$ cat src/rtl/uba_intr_ctrl.sv
`default_nettype none
// ============================================================================
// Module  : uba_intr_ctrl
// Brief   : UBA interrupt controller. Maps device BR lines to KS10 PI requests,
//           arbitrates interrupt-acknowledge cycles and returns the device vector.
//           Optional macro UBA_INTR_SYNC_EN adds 2-flop input synchronizers.
// Revision: 1.0 - initial release
// ============================================================================
module uba_intr_ctrl #(
  parameter logic [3:0]  UBANUM     = 4'd1,
  parameter int unsigned TMO_CYCLES = 64
) (
  input  logic            clk,
  input  logic            rst,
  input  logic [1:5][7:4] devINTR,
  input  logic [0:2]      statPIH,
  input  logic [0:2]      statPIL,
  input  logic            busACKI,
  input  logic [0:2]      busACKLEV,
  output logic [1:7]      busPI,
  output logic [1:5][7:4] devIACK,
  input  logic            devVECTV,
  input  logic [15:0]     devVECT,
  output logic            busVECTV,
  output logic [0:35]     busVECT,
  output logic            setTMO
);

  localparam logic [1:0] S_IDLE = 2'd0;
  localparam logic [1:0] S_ARB  = 2'd1;
  localparam logic [1:0] S_WAIT = 2'd2;
  localparam logic [1:0] S_DONE = 2'd3;

  localparam logic [7:0] TMO_LAST = 8'(TMO_CYCLES - 1);

  logic [1:5][7:4] dev_intr;
  logic            vectv_in;
  logic [15:0]     vect_in;

`ifdef UBA_INTR_SYNC_EN
  logic [1:5][7:4] intr_m_q, intr_s_q;
  logic            vectv_m_q, vectv_s_q;
  logic [15:0]     vect_m_q, vect_s_q;

  // Vector data is staged alongside its valid so both arrive together.
  always_ff @(posedge clk) begin
    if (rst) begin
      intr_m_q  <= '0;
      intr_s_q  <= '0;
      vectv_m_q <= 1'b0;
      vectv_s_q <= 1'b0;
      vect_m_q  <= '0;
      vect_s_q  <= '0;
    end else begin
      intr_m_q  <= devINTR;
      intr_s_q  <= intr_m_q;
      vectv_m_q <= devVECTV;
      vectv_s_q <= vectv_m_q;
      vect_m_q  <= devVECT;
      vect_s_q  <= vect_m_q;
    end
  end

  assign dev_intr = intr_s_q;
  assign vectv_in = vectv_s_q;
  assign vect_in  = vect_s_q;
`else
  assign dev_intr = devINTR;
  assign vectv_in = devVECTV;
  assign vect_in  = devVECT;
`endif

  logic [1:0]      state_q, state_d;
  logic [2:0]      lev_q, lev_d;
  logic [7:0]      cnt_q, cnt_d;
  logic [1:5][7:4] iack_q, iack_d;
  logic            vectv_q;
  logic [15:0]     vect_q;
  logic [0:35]     busVECT_q, busVECT_d;
  logic            busVECTV_q, busVECTV_d;
  logic            setTMO_q, setTMO_d;
  logic [1:7]      busPI_q, busPI_d;

  logic            int_hi, int_lo;
  logic            hi_match, lo_match;
  logic            win_found;
  logic [1:5][7:4] win_grant;

  always_comb begin
    int_hi = 1'b0;
    int_lo = 1'b0;
    for (int d = 1; d <= 5; d++) begin
      int_hi = int_hi | dev_intr[d][7] | dev_intr[d][6];
      int_lo = int_lo | dev_intr[d][5] | dev_intr[d][4];
    end
  end

  // An assignment of 0 never matches any level, which disables that group.
  always_comb begin
    busPI_d = '0;
    for (int n = 1; n <= 7; n++) begin
      busPI_d[n] = ((statPIH == 3'(n)) & int_hi) | ((statPIL == 3'(n)) & int_lo);
    end
  end

  always_comb begin
    hi_match  = (statPIH != 3'd0) && (statPIH == lev_q) && int_hi;
    lo_match  = (statPIL != 3'd0) && (statPIL == lev_q) && int_lo;
    win_found = 1'b0;
    win_grant = '0;
    // Outer loop over BR gives priority to the higher request; inner loop to the lower device.
    for (int b = 7; b >= 4; b--) begin
      for (int d = 1; d <= 5; d++) begin
        if (!win_found && dev_intr[d][b] &&
            ((hi_match && b >= 6) || (!hi_match && lo_match && b <= 5))) begin
          win_grant[d][b] = 1'b1;
          win_found       = 1'b1;
        end
      end
    end
  end

  always_comb begin
    state_d    = state_q;
    lev_d      = lev_q;
    cnt_d      = cnt_q;
    iack_d     = iack_q;
    busVECT_d  = busVECT_q;
    busVECTV_d = 1'b0;
    setTMO_d   = 1'b0;
    case (state_q)
      S_IDLE: begin
        if (busACKI) begin
          lev_d   = busACKLEV;
          state_d = S_ARB;
        end
      end
      S_ARB: begin
        cnt_d = '0;
        if (win_found) begin
          iack_d  = win_grant;
          state_d = S_WAIT;
        end else begin
          busVECT_d  = '0;
          busVECTV_d = 1'b1;
          state_d    = S_DONE;
        end
      end
      S_WAIT: begin
        if (vectv_q) begin
          busVECT_d  = {14'b0, UBANUM, 2'b0, vect_q};
          iack_d     = '0;
          busVECTV_d = 1'b1;
          state_d    = S_DONE;
        end else if (cnt_q == TMO_LAST) begin
          busVECT_d  = '0;
          iack_d     = '0;
          setTMO_d   = 1'b1;
          busVECTV_d = 1'b1;
          state_d    = S_DONE;
        end else begin
          cnt_d = cnt_q + 8'd1;
        end
      end
      S_DONE:  state_d = S_IDLE;
      default: state_d = S_IDLE;
    endcase
  end

  always_ff @(posedge clk) begin
    if (rst) begin
      state_q    <= S_IDLE;
      lev_q      <= '0;
      cnt_q      <= '0;
      iack_q     <= '0;
      vectv_q    <= 1'b0;
      vect_q     <= '0;
      busVECT_q  <= '0;
      busVECTV_q <= 1'b0;
      setTMO_q   <= 1'b0;
      busPI_q    <= '0;
    end else begin
      state_q    <= state_d;
      lev_q      <= lev_d;
      cnt_q      <= cnt_d;
      iack_q     <= iack_d;
      vectv_q    <= vectv_in;
      vect_q     <= vect_in;
      busVECT_q  <= busVECT_d;
      busVECTV_q <= busVECTV_d;
      setTMO_q   <= setTMO_d;
      busPI_q    <= busPI_d;
    end
  end

  assign busPI    = busPI_q;
  assign devIACK  = iack_q;
  assign busVECTV = busVECTV_q;
  assign busVECT  = busVECT_q;
  assign setTMO   = setTMO_q;

endmodule
`default_nettype wire

$ cat config.mk
export PLATFORM = asap7
export DESIGN_NAME = uba_intr_ctrl
export DESIGN_NICKNAME = d
export VERILOG_FILES = /design/src/rtl/uba_intr_ctrl.sv
export SDC_FILE = /design/constraint.sdc
export NUM_CORES = 1
export LEC_CHECK = 0
export BUFFER_PORTS_ARGS = -buffer_cell BUFx4_ASAP7_75t_R
export CORE_UTILIZATION = 40
export CORNER = WC
export CTS_CLUSTER_DIAMETER = 20
export CTS_CLUSTER_SIZE = 16
export DETAILED_ROUTE_END_ITERATION = 6
export PLACE_DENSITY_LB_ADDON = 0.25
export SKIP_LAST_GASP = 1
export SLEW_MARGIN = 40
export SYNTH_ARGS = -nofsm -noshare
export SYNTH_HDL_FRONTEND = slang
export SYNTH_SLANG_ARGS = --single-unit
$ cat constraint.sdc
# times in ps, capacitances in fF
create_clock -name clk -period 480 [get_ports clk]
set_input_delay 48 -clock clk [delete_from_list [all_inputs] [get_ports clk]]
set_output_delay 48 -clock clk [all_outputs]
set_load 1 [all_outputs]
==> reports/metrics.json, run 1 <==
{
  "sequential_cell_area_sq_um": 22.16,
  "route.antenna.remaining_nets": 0,
  "worst_slack_ps": -1.550,
  "timing.critical_path.slowest_cell_delay_ps": 87,
  "setup-tns-final_ps": -4.790,
  "cp.required_ps": 552,
  "largest_vdd_supply_drop_uv": 1925,
  "layout.cells.most_common_list": "103 x BUFx4_ASAP7_75t_R, 77 x INVx1_ASAP7_75t_R, 76 x DFFHQNx1_ASAP7_75t_R",
  "port_buffers": 94,
  "fmax_ghz": 2.077,
  "gr-total-overflow": 0,
  "timing.hold.worst.class": "input port to register",
  "p_switching_uw": 100.8,
  "h-tree-depth": 3,
  "ys_ff_latch": 76,
  "final_hold_viol_count": 0,
  "final_layout_size_suffix_gt1_share_pct": 48.06,
  "synth_cell_type_count": 35,
  "detail_route.vias_per_cell": 5.943,
  "number_of_max_slew_violations_in_the_final_report": 0,
  "detailed_place_hpwl_um": 806.1,
  "design.die.area_sq_um": 184.9,
  "ctsLongestPathBuffers": 2,
  "cap_violations": 0,
  "total_via_count_after_detailed_routing": 3875,
  "first_global_vias": 3853,
  "critical_path_buf_inv_count": 1,
  "worstSetupPathType": "register to register",
  "cts_root_buffer": "BUFx4_ASAP7_75t_R",
  "worst-path-max-fanout": 17,
  "die_height_um": 13.60,
  "unrepaired_setup_endpoints_after_global_routing": "true",
  "cts_clk_pin_slew_worst_paths_ps": 38,
  "global_route_wire_length_before_repair_um": 1737,
  "syn_area_per_cell_sq_um": 0.1252,
  "gp_congestion": 0.5426,
  "drt-total-wl_um": 1074,
  "power.internal_uw": 247.7,
  "worstMarginPinSlew_ps": 169.1,
  "cp_data_arrival_time_ps": 554,
  "p_leak_nw": 984.8,
  "wl_m3_um": 468,
  "drc_errors": 0,
  "yosysTopAreaCellShare_pct": 41.18,
  "synth_ff_type": "DFFHQNx1_ASAP7_75t_R",
  "min_period_over_period_pct": 100.3,
  "first_iter_violations": 96,
  "cts_inserted_buffers": 9,
  "grt_use_total_pct": 7.318,
  "setup_violators_final": 5,
  "post_drt_wl_per_cell_um": 1.647,
  "drt_pass1_iterations": 4,
  "area.growth.synth_to_final_pct": 28.80,
  "worst_path_max_delay_cell": "DFFHQNx1_ASAP7_75t_R",
  "cts_tree": "built",
  "m4WireLength_um": 114,
  "fp.coreArea_sq_um": 131.0,
  "cellPowerDensity_nw_per_um2": 5042,
  "p_total_uw": 349.5,
  "die_x_um": 13.60,
  "worst_clock_skew_ps": 6.966,
  "dp_worst_setup_slack_ps": -13.20,
  "clock_sinks": 76,
  "layout.filler_cells": 665,
  "crit_path_cell_trace": "OR4x2, OR5x1, AO21x1, AO21x2, BUFx3, NOR2x2, AO32x1",
  "clk-insertion-delay-late_ps": 93,
  "layout_commonest_cell": "BUFx4_ASAP7_75t_R",
  "power.sequential.fraction_pct": 45.5,
  "number_of_placement_rows": 42,
  "violations": "negative setup slack",
  "multi_input_area_sq_um": 23.66,
  "synthesis.instances": 430,
  "clkPwrFrac_pct": 30.4,
  "crit_path_end_kind": "register",
  "power_share_of_the_combinational_group_pct": 24.1,
  "worst_setup_path_start_kind": "register",
  "synth_top_cell_by_area": "DFFHQNx1_ASAP7_75t_R",
  "m2_wl_um": 445,
  "n_antenna_cell": 0,
  "starting_density_of_the_core_pct": 41.07,
  "timing.max_slew.rel_slack_pct": 47.14,
  "ys.warnings.count": 1,
  "largest_net_degree_at_the_start_of_global_routing": 36,
  "clock_period_minus_final_worst_setup_slack_ps": 481.6,
  "synth_sequential_area_ratio_pct": 41.18,
  "nets": 612,
  "critical_path.top_delay_family": "simple AND/OR/NAND/NOR gates",
  "switching_fraction_of_total_power_pct": 28.85,
  "async_s_r_ff_share_synth_pct": 0,
  "post_synth_instance_area_sq_um": 53.82,
  "synth_top_cells_by_area": "DFFHQNx1_ASAP7_75t_R 41%, AND2x2_ASAP7_75t_R 7.3%, INVx1_ASAP7_75t_R 6.3%",
  "run_status": "complete, but fails checks",
  "num_io_pins": 114
}
## final timing paths
path                         startpoint                  endpoint  slack, ps  depth (start not counted)
setup / recovery  cnt_q[3]$_SDFFE_PP0P_  devIACK[12]$_SDFFE_PP0P_         -2                          7
hold / removal               statPIL[1]       busPI[5]$_SDFF_PP0_          5                          3
setup reg to reg  cnt_q[3]$_SDFFE_PP0P_  devIACK[12]$_SDFFE_PP0P_         -2                          7
hold reg to reg   vect_q[11]$_SDFF_PP0_  busVECT[24]$_SDFFE_PP0P_         88                          2
## worst register-to-register path, stage by stage, from the launching register on
cell,delay (ps)
DFFHQNx1_ASAP7_75t_R,87
OR4x2_ASAP7_75t_R,76
OR5x1_ASAP7_75t_R,75
AO21x1_ASAP7_75t_R,43
AO21x2_ASAP7_75t_R,69
BUFx3_ASAP7_75t_R,59
NOR2x2_ASAP7_75t_R,18
AO32x1_ASAP7_75t_R,36
## layer usage
| layer | GRT usage, % | share of wire (%) | up-vias |
|---|---|---|---|
| M1 | - | - | 1629 |
| M2 | 16.36 | 41 | 1990 |
| M3 | 13.07 | 44 | 203 |
| M4 | 3.713 | 11 | 53 |
| M5 | 3.009 | 4.4 | 0 |
| M6 | 0 | 0 | 0 |
| M7 | 0 | 0 | - |
## sequential cells by signal, indices dropped and copies added, names as in the netlist, 2 cells and up
| register | cells |
|---|---|
| devIACK | 20 |
| vect_q | 16 |
| lev_q | 3 |
| busPI | 7 |
| state_q | 2 |
| busVECT | 17 |
| cnt_q | 8 |
## synth_stat cells, drive strengths merged (5+ instances only)
library cell	instances
OA211	10
OAI22	16
AND5	5
AOI21	11
OR2	5
OA33	7
INV	78
BUF	54
AND3	13
NOR2	12
OR5	5
AO32	6
DFFHQN	76
AND2	45
OR4	10
XOR2	6
OR3	11
OA21	12
AO21	8
NAND2	23
## kinds of logic (layout without fill, tap and decap cells)
group	after synthesis	in the layout	synth area share, %
AO/OA/AOI/OAI	74	74	16.91
XOR/XNOR	10	10	2.980
buffers and inverters	132	252	14.93
flip-flops	76	76	41.18
other	1	19	0.08128
AND/OR/NAND/NOR	137	137	23.92
## metrics by stage
step                      utilization, %  hold slack [ps]  cells  area [sq um]
final                              52.89            4.917    652         69.31
after global routing               52.89           0.3143    652         69.31
after detailed placement           49.53            95.96    608         64.91
after floorplan                        -            57.63    448         54.98
after CTS                          52.56           0.4644    649         68.88
after global placement             49.53            95.89    608         64.91
## power by group through the flow
stage / combinational (mW) / sequential, mW / clock [mW]
2_1_floorplan: 0.0637 / 0.164 / 0
3_3_place_gp: 0.0761 / 0.165 / 0
3_5_place_dp: 0.0765 / 0.166 / 0
4_1_cts: 0.0807 / 0.159 / 0.108
5_1_grt: 0.0888 / 0.159 / 0.113
6_report: 0.0841 / 0.159 / 0.106
## repair_timing
action / in CTS / in global routing
cloned: 0 / 1
resized for setup: 1 / 6
hold buffers: 19 / 0
endpoints found under the hold margin: 20 / 0
endpoints found under the setup margin: 27 / 28
setup buffers: 6 / 2
pin swaps: 0 / 4
## cell type report
| type | count | area share (%) |
|---|---|---|
| Clock buffer | 11 | 2.061 |
| Clock inverter | 5 | 1.010 |
| Timing Repair Buffer | 158 | 21.14 |
| Inverter | 78 | 4.943 |
| Tap cell | 84 | 3.534 |
| Multi-Input combinational cell | 221 | 34.14 |
| Sequential cell | 76 | 31.97 |
| Tie cell | 19 | 1.199 |
No activity file was read; power rests on OpenSTA's default activity.
==> run 2, diff against run 1 <==
--- a/config.mk
+++ b/config.mk
@@ -6,7 +6,7 @@
 export NUM_CORES = 1
 export LEC_CHECK = 0
 export BUFFER_PORTS_ARGS = -buffer_cell BUFx4_ASAP7_75t_R
-export CORE_UTILIZATION = 40
+export CORE_UTILIZATION = 30
 export CORNER = WC
 export CTS_CLUSTER_DIAMETER = 20
 export CTS_CLUSTER_SIZE = 16
==> reports/metrics.json, run 2 (synthesized netlist as in run 1, its figures left out) <==
{
  "largest_net_degree_at_the_start_of_global_routing": 33,
  "reg2reg_from": "lev_q[2]$_SDFFE_PP0P_",
  "route.antenna.remaining_nets": 0,
  "worstRegToRegCells": 7,
  "die_x_um": 15.39,
  "worstSetupPathType": "register to register",
  "dpl_cell_area_sq_um": 65.14,
  "global_route_wire_length_before_repair_um": 1802,
  "worst_clock_skew_ps": 6.717,
  "layout_commonest_cell": "BUFx4_ASAP7_75t_R",
  "rr_endpoint": "devIACK[17]$_SDFFE_PP0P_",
  "die_height_um": 15.39,
  "p_total_uw": 368.4,
  "fp.coreArea_sq_um": 176.5,
  "total_via_count_after_detailed_routing": 3827,
  "detailed_place_hpwl_um": 873,
  "largest_reg_flops": 20,
  "critPathLaunch": "lev_q[2]$_SDFFE_PP0P_",
  "worst_setup_path_endpoint": "devIACK[17]$_SDFFE_PP0P_",
  "worst-r2r-setup-slack_ps": -7,
  "area.growth.synth_to_final_pct": 29.75,
  "detail_route.vias_per_cell": 5.764,
  "starting_density_of_the_core_pct": 30.50,
  "first_global_vias": 3721,
  "largest_vdd_supply_drop_uv": 1731,
  "clock_period_minus_final_worst_setup_slack_ps": 486.8,
  "cp.required_ps": 549,
  "finish.utilization_pct": 39.57,
  "drt-total-wl_um": 1129,
  "num_io_pins": 114,
  "crit_path_end_kind": "register",
  "port_buffers": 94,
  "clk-insertion-delay-late_ps": 94,
  "fmax_ghz": 2.054,
  "gp_congestion": 0.5142,
  "n_antenna_cell": 0,
  "h-tree-depth": 3,
  "final_hold_viol_count": 0,
  "timing.hold.worst.class": "input port to register",
  "layout.filler_cells": 881,
  "run_status": "complete, but fails checks",
  "cts_inserted_buffers": 9,
  "cap_violations": 0,
  "dp_worst_setup_slack_ps": -7.270,
  "timing.max_slew.rel_slack_pct": 45.25,
  "finish.instance_area_sq_um": 69.82,
  "worst_setup_path_start_kind": "register",
  "gr-total-overflow": 0,
  "cts_root_buffer": "BUFx4_ASAP7_75t_R",
  "cts_tree": "built",
  "stdcell_count": 664,
  "min_period_over_period_pct": 101.4,
  "worst-path-max-fanout": 7,
  "ctsLongestPathBuffers": 2,
  "drc_errors": 0,
  "worst_slack_ps": -6.816,
  "number_of_placement_rows": 49,
  "setup-tns-final_ps": -20.31,
  "number_of_max_slew_violations_in_the_final_report": 0,
  "drt_pass1_iterations": 4,
  "post_drt_wl_per_cell_um": 1.700,
  "first_iter_violations": 82,
  "holdWs_ps": 7.545,
  "unrepaired_setup_endpoints_after_global_routing": "true",
  "cts_clk_pin_slew_worst_paths_ps": 38,
  "nets": 610,
  "layout.cells.most_common_list": "103 x BUFx4_ASAP7_75t_R, 77 x INVx1_ASAP7_75t_R, 76 x DFFHQNx1_ASAP7_75t_R",
  "setup_violators_final": 5,
  "worstMarginPinSlew_ps": 175.2,
  "violations": "negative setup slack",
  "clock_sinks": 76,
  "numPlacedInstances": 619,
  "cp_data_arrival_time_ps": 556,
  "cellPowerDensity_nw_per_um2": 5277,
  "final_layout_size_suffix_gt1_share_pct": 47.70,
  "grt_use_total_pct": 5.867,
  "design.die.area_sq_um": 236.9,
  "p_leak_nw": 987.8
}
==> run 2: final cells by class <==
class	instances	area (sq um)	area share, %
Inverter	78	3.426	4.907
Timing Repair Buffer	156	14.51	20.78
Tap cell	98	2.858	4.093
Clock buffer	12	1.997	2.861
Clock inverter	4	0.3937	0.5638
Tie cell	19	0.8311	1.190
Sequential cell	76	22.16	31.74
Multi-Input combinational cell	221	23.65	33.87
==> run 2: how the worst min path moves through the flow <==
stage	start	to	slack [ps]	cells past startpoint
2_1_floorplan	devVECT[0]	vect_q[0]$_SDFF_PP0_	58	1
3_3_place_gp	devVECT[1]	vect_q[1]$_SDFF_PP0_	96	2
3_5_place_dp	devVECT[1]	vect_q[1]$_SDFF_PP0_	96	2
4_1_cts	statPIL[1]	busPI[4]$_SDFF_PP0_	0.4	3
5_1_grt	devINTR[18]	devIACK[14]$_SDFFE_PP0P_	2	3
6_report	devINTR[18]	devIACK[14]$_SDFFE_PP0P_	8	3
==> run 2: metal layers <==
layer	track usage, %	wire [um]	up-vias	share of wire [%]
M7	0	0	-	0
M6	0	0	0	0
M5	1.796	43	0	3.8
M4	3.440	122	51	11
M3	10.48	498	223	44
M2	13.19	465	1928	41
M1	-	-	1625	-
==> run 2: worst max-delay path, stage by stage (launching register included) <==
cell and delay, ps:
DFFHQNx1_ASAP7_75t_R 112, XOR2x2_ASAP7_75t_R 63, AND4x2_ASAP7_75t_R 56, AOI221x1_ASAP7_75t_R 49, AO21x2_ASAP7_75t_R 70, BUFx6f_ASAP7_75t_R 38
OR4x1_ASAP7_75t_R 54, AOI21x1_ASAP7_75t_R 19
==> run 2: power by group <==
part	internal (mW)	total [mW]	switching [mW]
Combinational	0.0432	0.0842	0.0403
Sequential	0.155	0.159	0.00394
Clock	0.0700	0.125	0.0552
==> run 2: what timing repair did <==
action	in CTS	in global routing
setup endpoints to repair	17	22
hold buffers	19	3
pin swaps	0	4
resized for setup	1	3
cloned	0	0
endpoints found under the hold margin	20	3
setup buffers	2	5
==> run 3, diff against run 2 <==
--- a/config.mk
+++ b/config.mk
@@ -12,6 +12,7 @@
 export CTS_CLUSTER_SIZE = 16
 export DETAILED_ROUTE_END_ITERATION = 6
 export PLACE_DENSITY_LB_ADDON = 0.25
+export RECOVER_POWER = 25
 export SKIP_LAST_GASP = 1
 export SLEW_MARGIN = 40
 export SYNTH_ARGS = -nofsm -noshare
==> reports/metrics.json, run 3 (synthesized netlist as in run 1, its figures left out) <==
{
  "critical_path_buf_inv_count": 1,
  "post_drt_wl_per_cell_um": 1.700,
  "number_of_max_slew_violations_in_the_final_report": 0,
  "cts_clk_pin_slew_worst_paths_ps": 38,
  "worst-path-max-fanout": 7,
  "die_height_um": 15.39,
  "worstSetupPathType": "register to register",
  "crit_path_end_kind": "register",
  "clock_sinks": 76,
  "drt_pass1_iterations": 4,
  "min_period_over_period_pct": 101.4,
  "fp.coreArea_sq_um": 176.5,
  "m2_wl_um": 465,
  "design.die.area_sq_um": 236.9,
  "cts_inserted_buffers": 9,
  "final_hold_viol_count": 0,
  "finish.utilization_pct": 39.54,
  "power.internal_uw": 268.0,
  "die_x_um": 15.39,
  "layout.cells.most_common_list": "103 x BUFx4_ASAP7_75t_R, 78 x INVx1_ASAP7_75t_R, 76 x DFFHQNx1_ASAP7_75t_R",
  "port_buffers": 94,
  "cts_root_buffer": "BUFx4_ASAP7_75t_R",
  "crit_path_cell_trace": "XOR2x2, AND4x2, AOI221x1, AO21x2, BUFx6f, OR4x1, AOI21x1",
  "timing.hold.worst.class": "input port to register",
  "run_status": "complete, but fails checks",
  "detail_route.vias_per_cell": 5.764,
  "cellPowerDensity_nw_per_um2": 5281,
  "drc_errors": 0,
  "critical_path.top_delay_family": "compound AO/OA/AOI/OAI gates",
  "final_layout_size_suffix_gt1_share_pct": 47.53,
  "timing.max_slew.rel_slack_pct": 5.405,
  "stdcell_count": 664,
  "numPlacedInstances": 619,
  "power.sequential.fraction_pct": 43.2,
  "power_share_of_the_combinational_group_pct": 22.9,
  "ctsLongestPathBuffers": 2,
  "worst_clock_skew_ps": 6.718,
  "cap_violations": 0,
  "m4WireLength_um": 122,
  "route.antenna.remaining_nets": 0,
  "gr-total-overflow": 0,
  "holdWs_ps": 7.542,
  "largest_reg_flops": 20,
  "n_antenna_cell": 0,
  "first_global_vias": 3721,
  "h-tree-depth": 3,
  "wl_m3_um": 498,
  "worst_setup_path_start_kind": "register",
  "global_route_wire_length_before_repair_um": 1802,
  "gp_congestion": 0.5142,
  "worst_path_max_delay_cell": "DFFHQNx1_ASAP7_75t_R",
  "clkPwrFrac_pct": 34.0,
  "num_io_pins": 114,
  "number_of_placement_rows": 49,
  "cts_tree": "built",
  "setup_violators_final": 7,
  "layout_commonest_cell": "BUFx4_ASAP7_75t_R",
  "clk-insertion-delay-late_ps": 94,
  "p_switching_uw": 99.38,
  "worstMarginPinSlew_ps": 302.7,
  "layout.filler_cells": 884,
  "largest_net_degree_at_the_start_of_global_routing": 33,
  "area.growth.synth_to_final_pct": 29.64,
  "p_leak_nw": 986.3,
  "largest_vdd_supply_drop_uv": 1722,
  "cp_data_arrival_time_ps": 556,
  "first_iter_violations": 82,
  "cp.required_ps": 549,
  "fmax_ghz": 2.054,
  "worst_slack_ps": -6.816,
  "clock_period_minus_final_worst_setup_slack_ps": 486.8,
  "switching_fraction_of_total_power_pct": 26.97,
  "nets": 610,
  "grt_use_total_pct": 5.867,
  "detailed_place_hpwl_um": 873,
  "drt-total-wl_um": 1129,
  "unrepaired_setup_endpoints_after_global_routing": "true",
  "starting_density_of_the_core_pct": 30.50,
  "total_via_count_after_detailed_routing": 3827,
  "timing.critical_path.slowest_cell_delay_ps": 112,
  "violations": "negative setup slack"
}
-- run 3: cell types whose count changed in the layout (fill, tap and decap cells not counted) --
cell               previous run  this run
INVx2_ASAP7_75t_R             1         0
BUFx2_ASAP7_75t_R            49        50
INVx1_ASAP7_75t_R            77        78
BUFx5_ASAP7_75t_R             1         0
-- run 3: power groups by stage --
stage,clock (mW),combinational (mW),sequential (mW)
after detailed placement,0,0.0778,0.165
after global placement,0,0.0779,0.165
after global routing,0.133,0.0888,0.159
after floorplan,0,0.0637,0.164
final,0.125,0.0842,0.159
after CTS,0.128,0.0816,0.159
-- run 3: area by class of cell --
| class | instances | area [sq um] | area share [%] |
|---|---|---|---|
| Multi-Input combinational cell | 221 | 23.65 | 33.90 |
| Sequential cell | 76 | 22.16 | 31.77 |
| Timing Repair Buffer | 156 | 14.46 | 20.73 |
| Inverter | 78 | 3.412 | 4.890 |
| Tap cell | 98 | 2.858 | 4.096 |
| Clock buffer | 12 | 1.997 | 2.863 |
| Tie cell | 19 | 0.8311 | 1.191 |
| Clock inverter | 4 | 0.3937 | 0.5643 |
-- run 3: timing repair --
item,4_1_cts,5_1_grt
setup buffers,2,5
resized for setup,1,3
endpoints found under the hold margin,20,3
endpoints found under the setup margin,17,22
hold buffers,19,3
pin swaps,0,4
-- run 3: worst paths after layout --
path                    startpoint                       end  slack (ps)  cells past startpoint
max reg2reg  lev_q[2]$_SDFFE_PP0P_  devIACK[17]$_SDFFE_PP0P_          -7                      7
min reg2reg  vect_q[11]$_SDFF_PP0_  busVECT[24]$_SDFFE_PP0P_          91                      2
max          lev_q[2]$_SDFFE_PP0P_  devIACK[17]$_SDFFE_PP0P_          -7                      7
min                    devINTR[18]  devIACK[14]$_SDFFE_PP0P_           8                      3
-- run 3: metal layers --
layer  GRT usage [%]  vias to the layer above  share of wire, %
M1                 -                     1625                 -
M2             13.19                     1928                41
M3             10.48                      223                44
M4             3.440                       51                11
M5             1.796                        0               3.8
M6                 0                        0                 0
M7                 0                        -                 0
-- run 3: stage by stage --
stage | power, mW | setup WS, ps | area, sq um | setup TNS (ps)
detailed placement | 0.2432 | -7.270 | 65.14 | -48.19
CTS | 0.3689 | -3.709 | 69.11 | -5.216
floorplan | 0.2278 | -37.56 | 54.98 | -382.2
finish | 0.3684 | -6.816 | 69.77 | -21.93
global placement | 0.2432 | -0.6184 | 65.14 | -0.6184
global route | 0.3813 | -20.25 | 69.77 | -190.3
-- run 3: worst register-to-register path, delay by kind of cell (launching register included) --
family                    cells  stage delay, ps
xor gates and xnor gates      1              63
AOI/OAI and AO/OA             3             139
and+or+nand+nor               2             110
DFF                           1             112
buffers and inverters         1              39
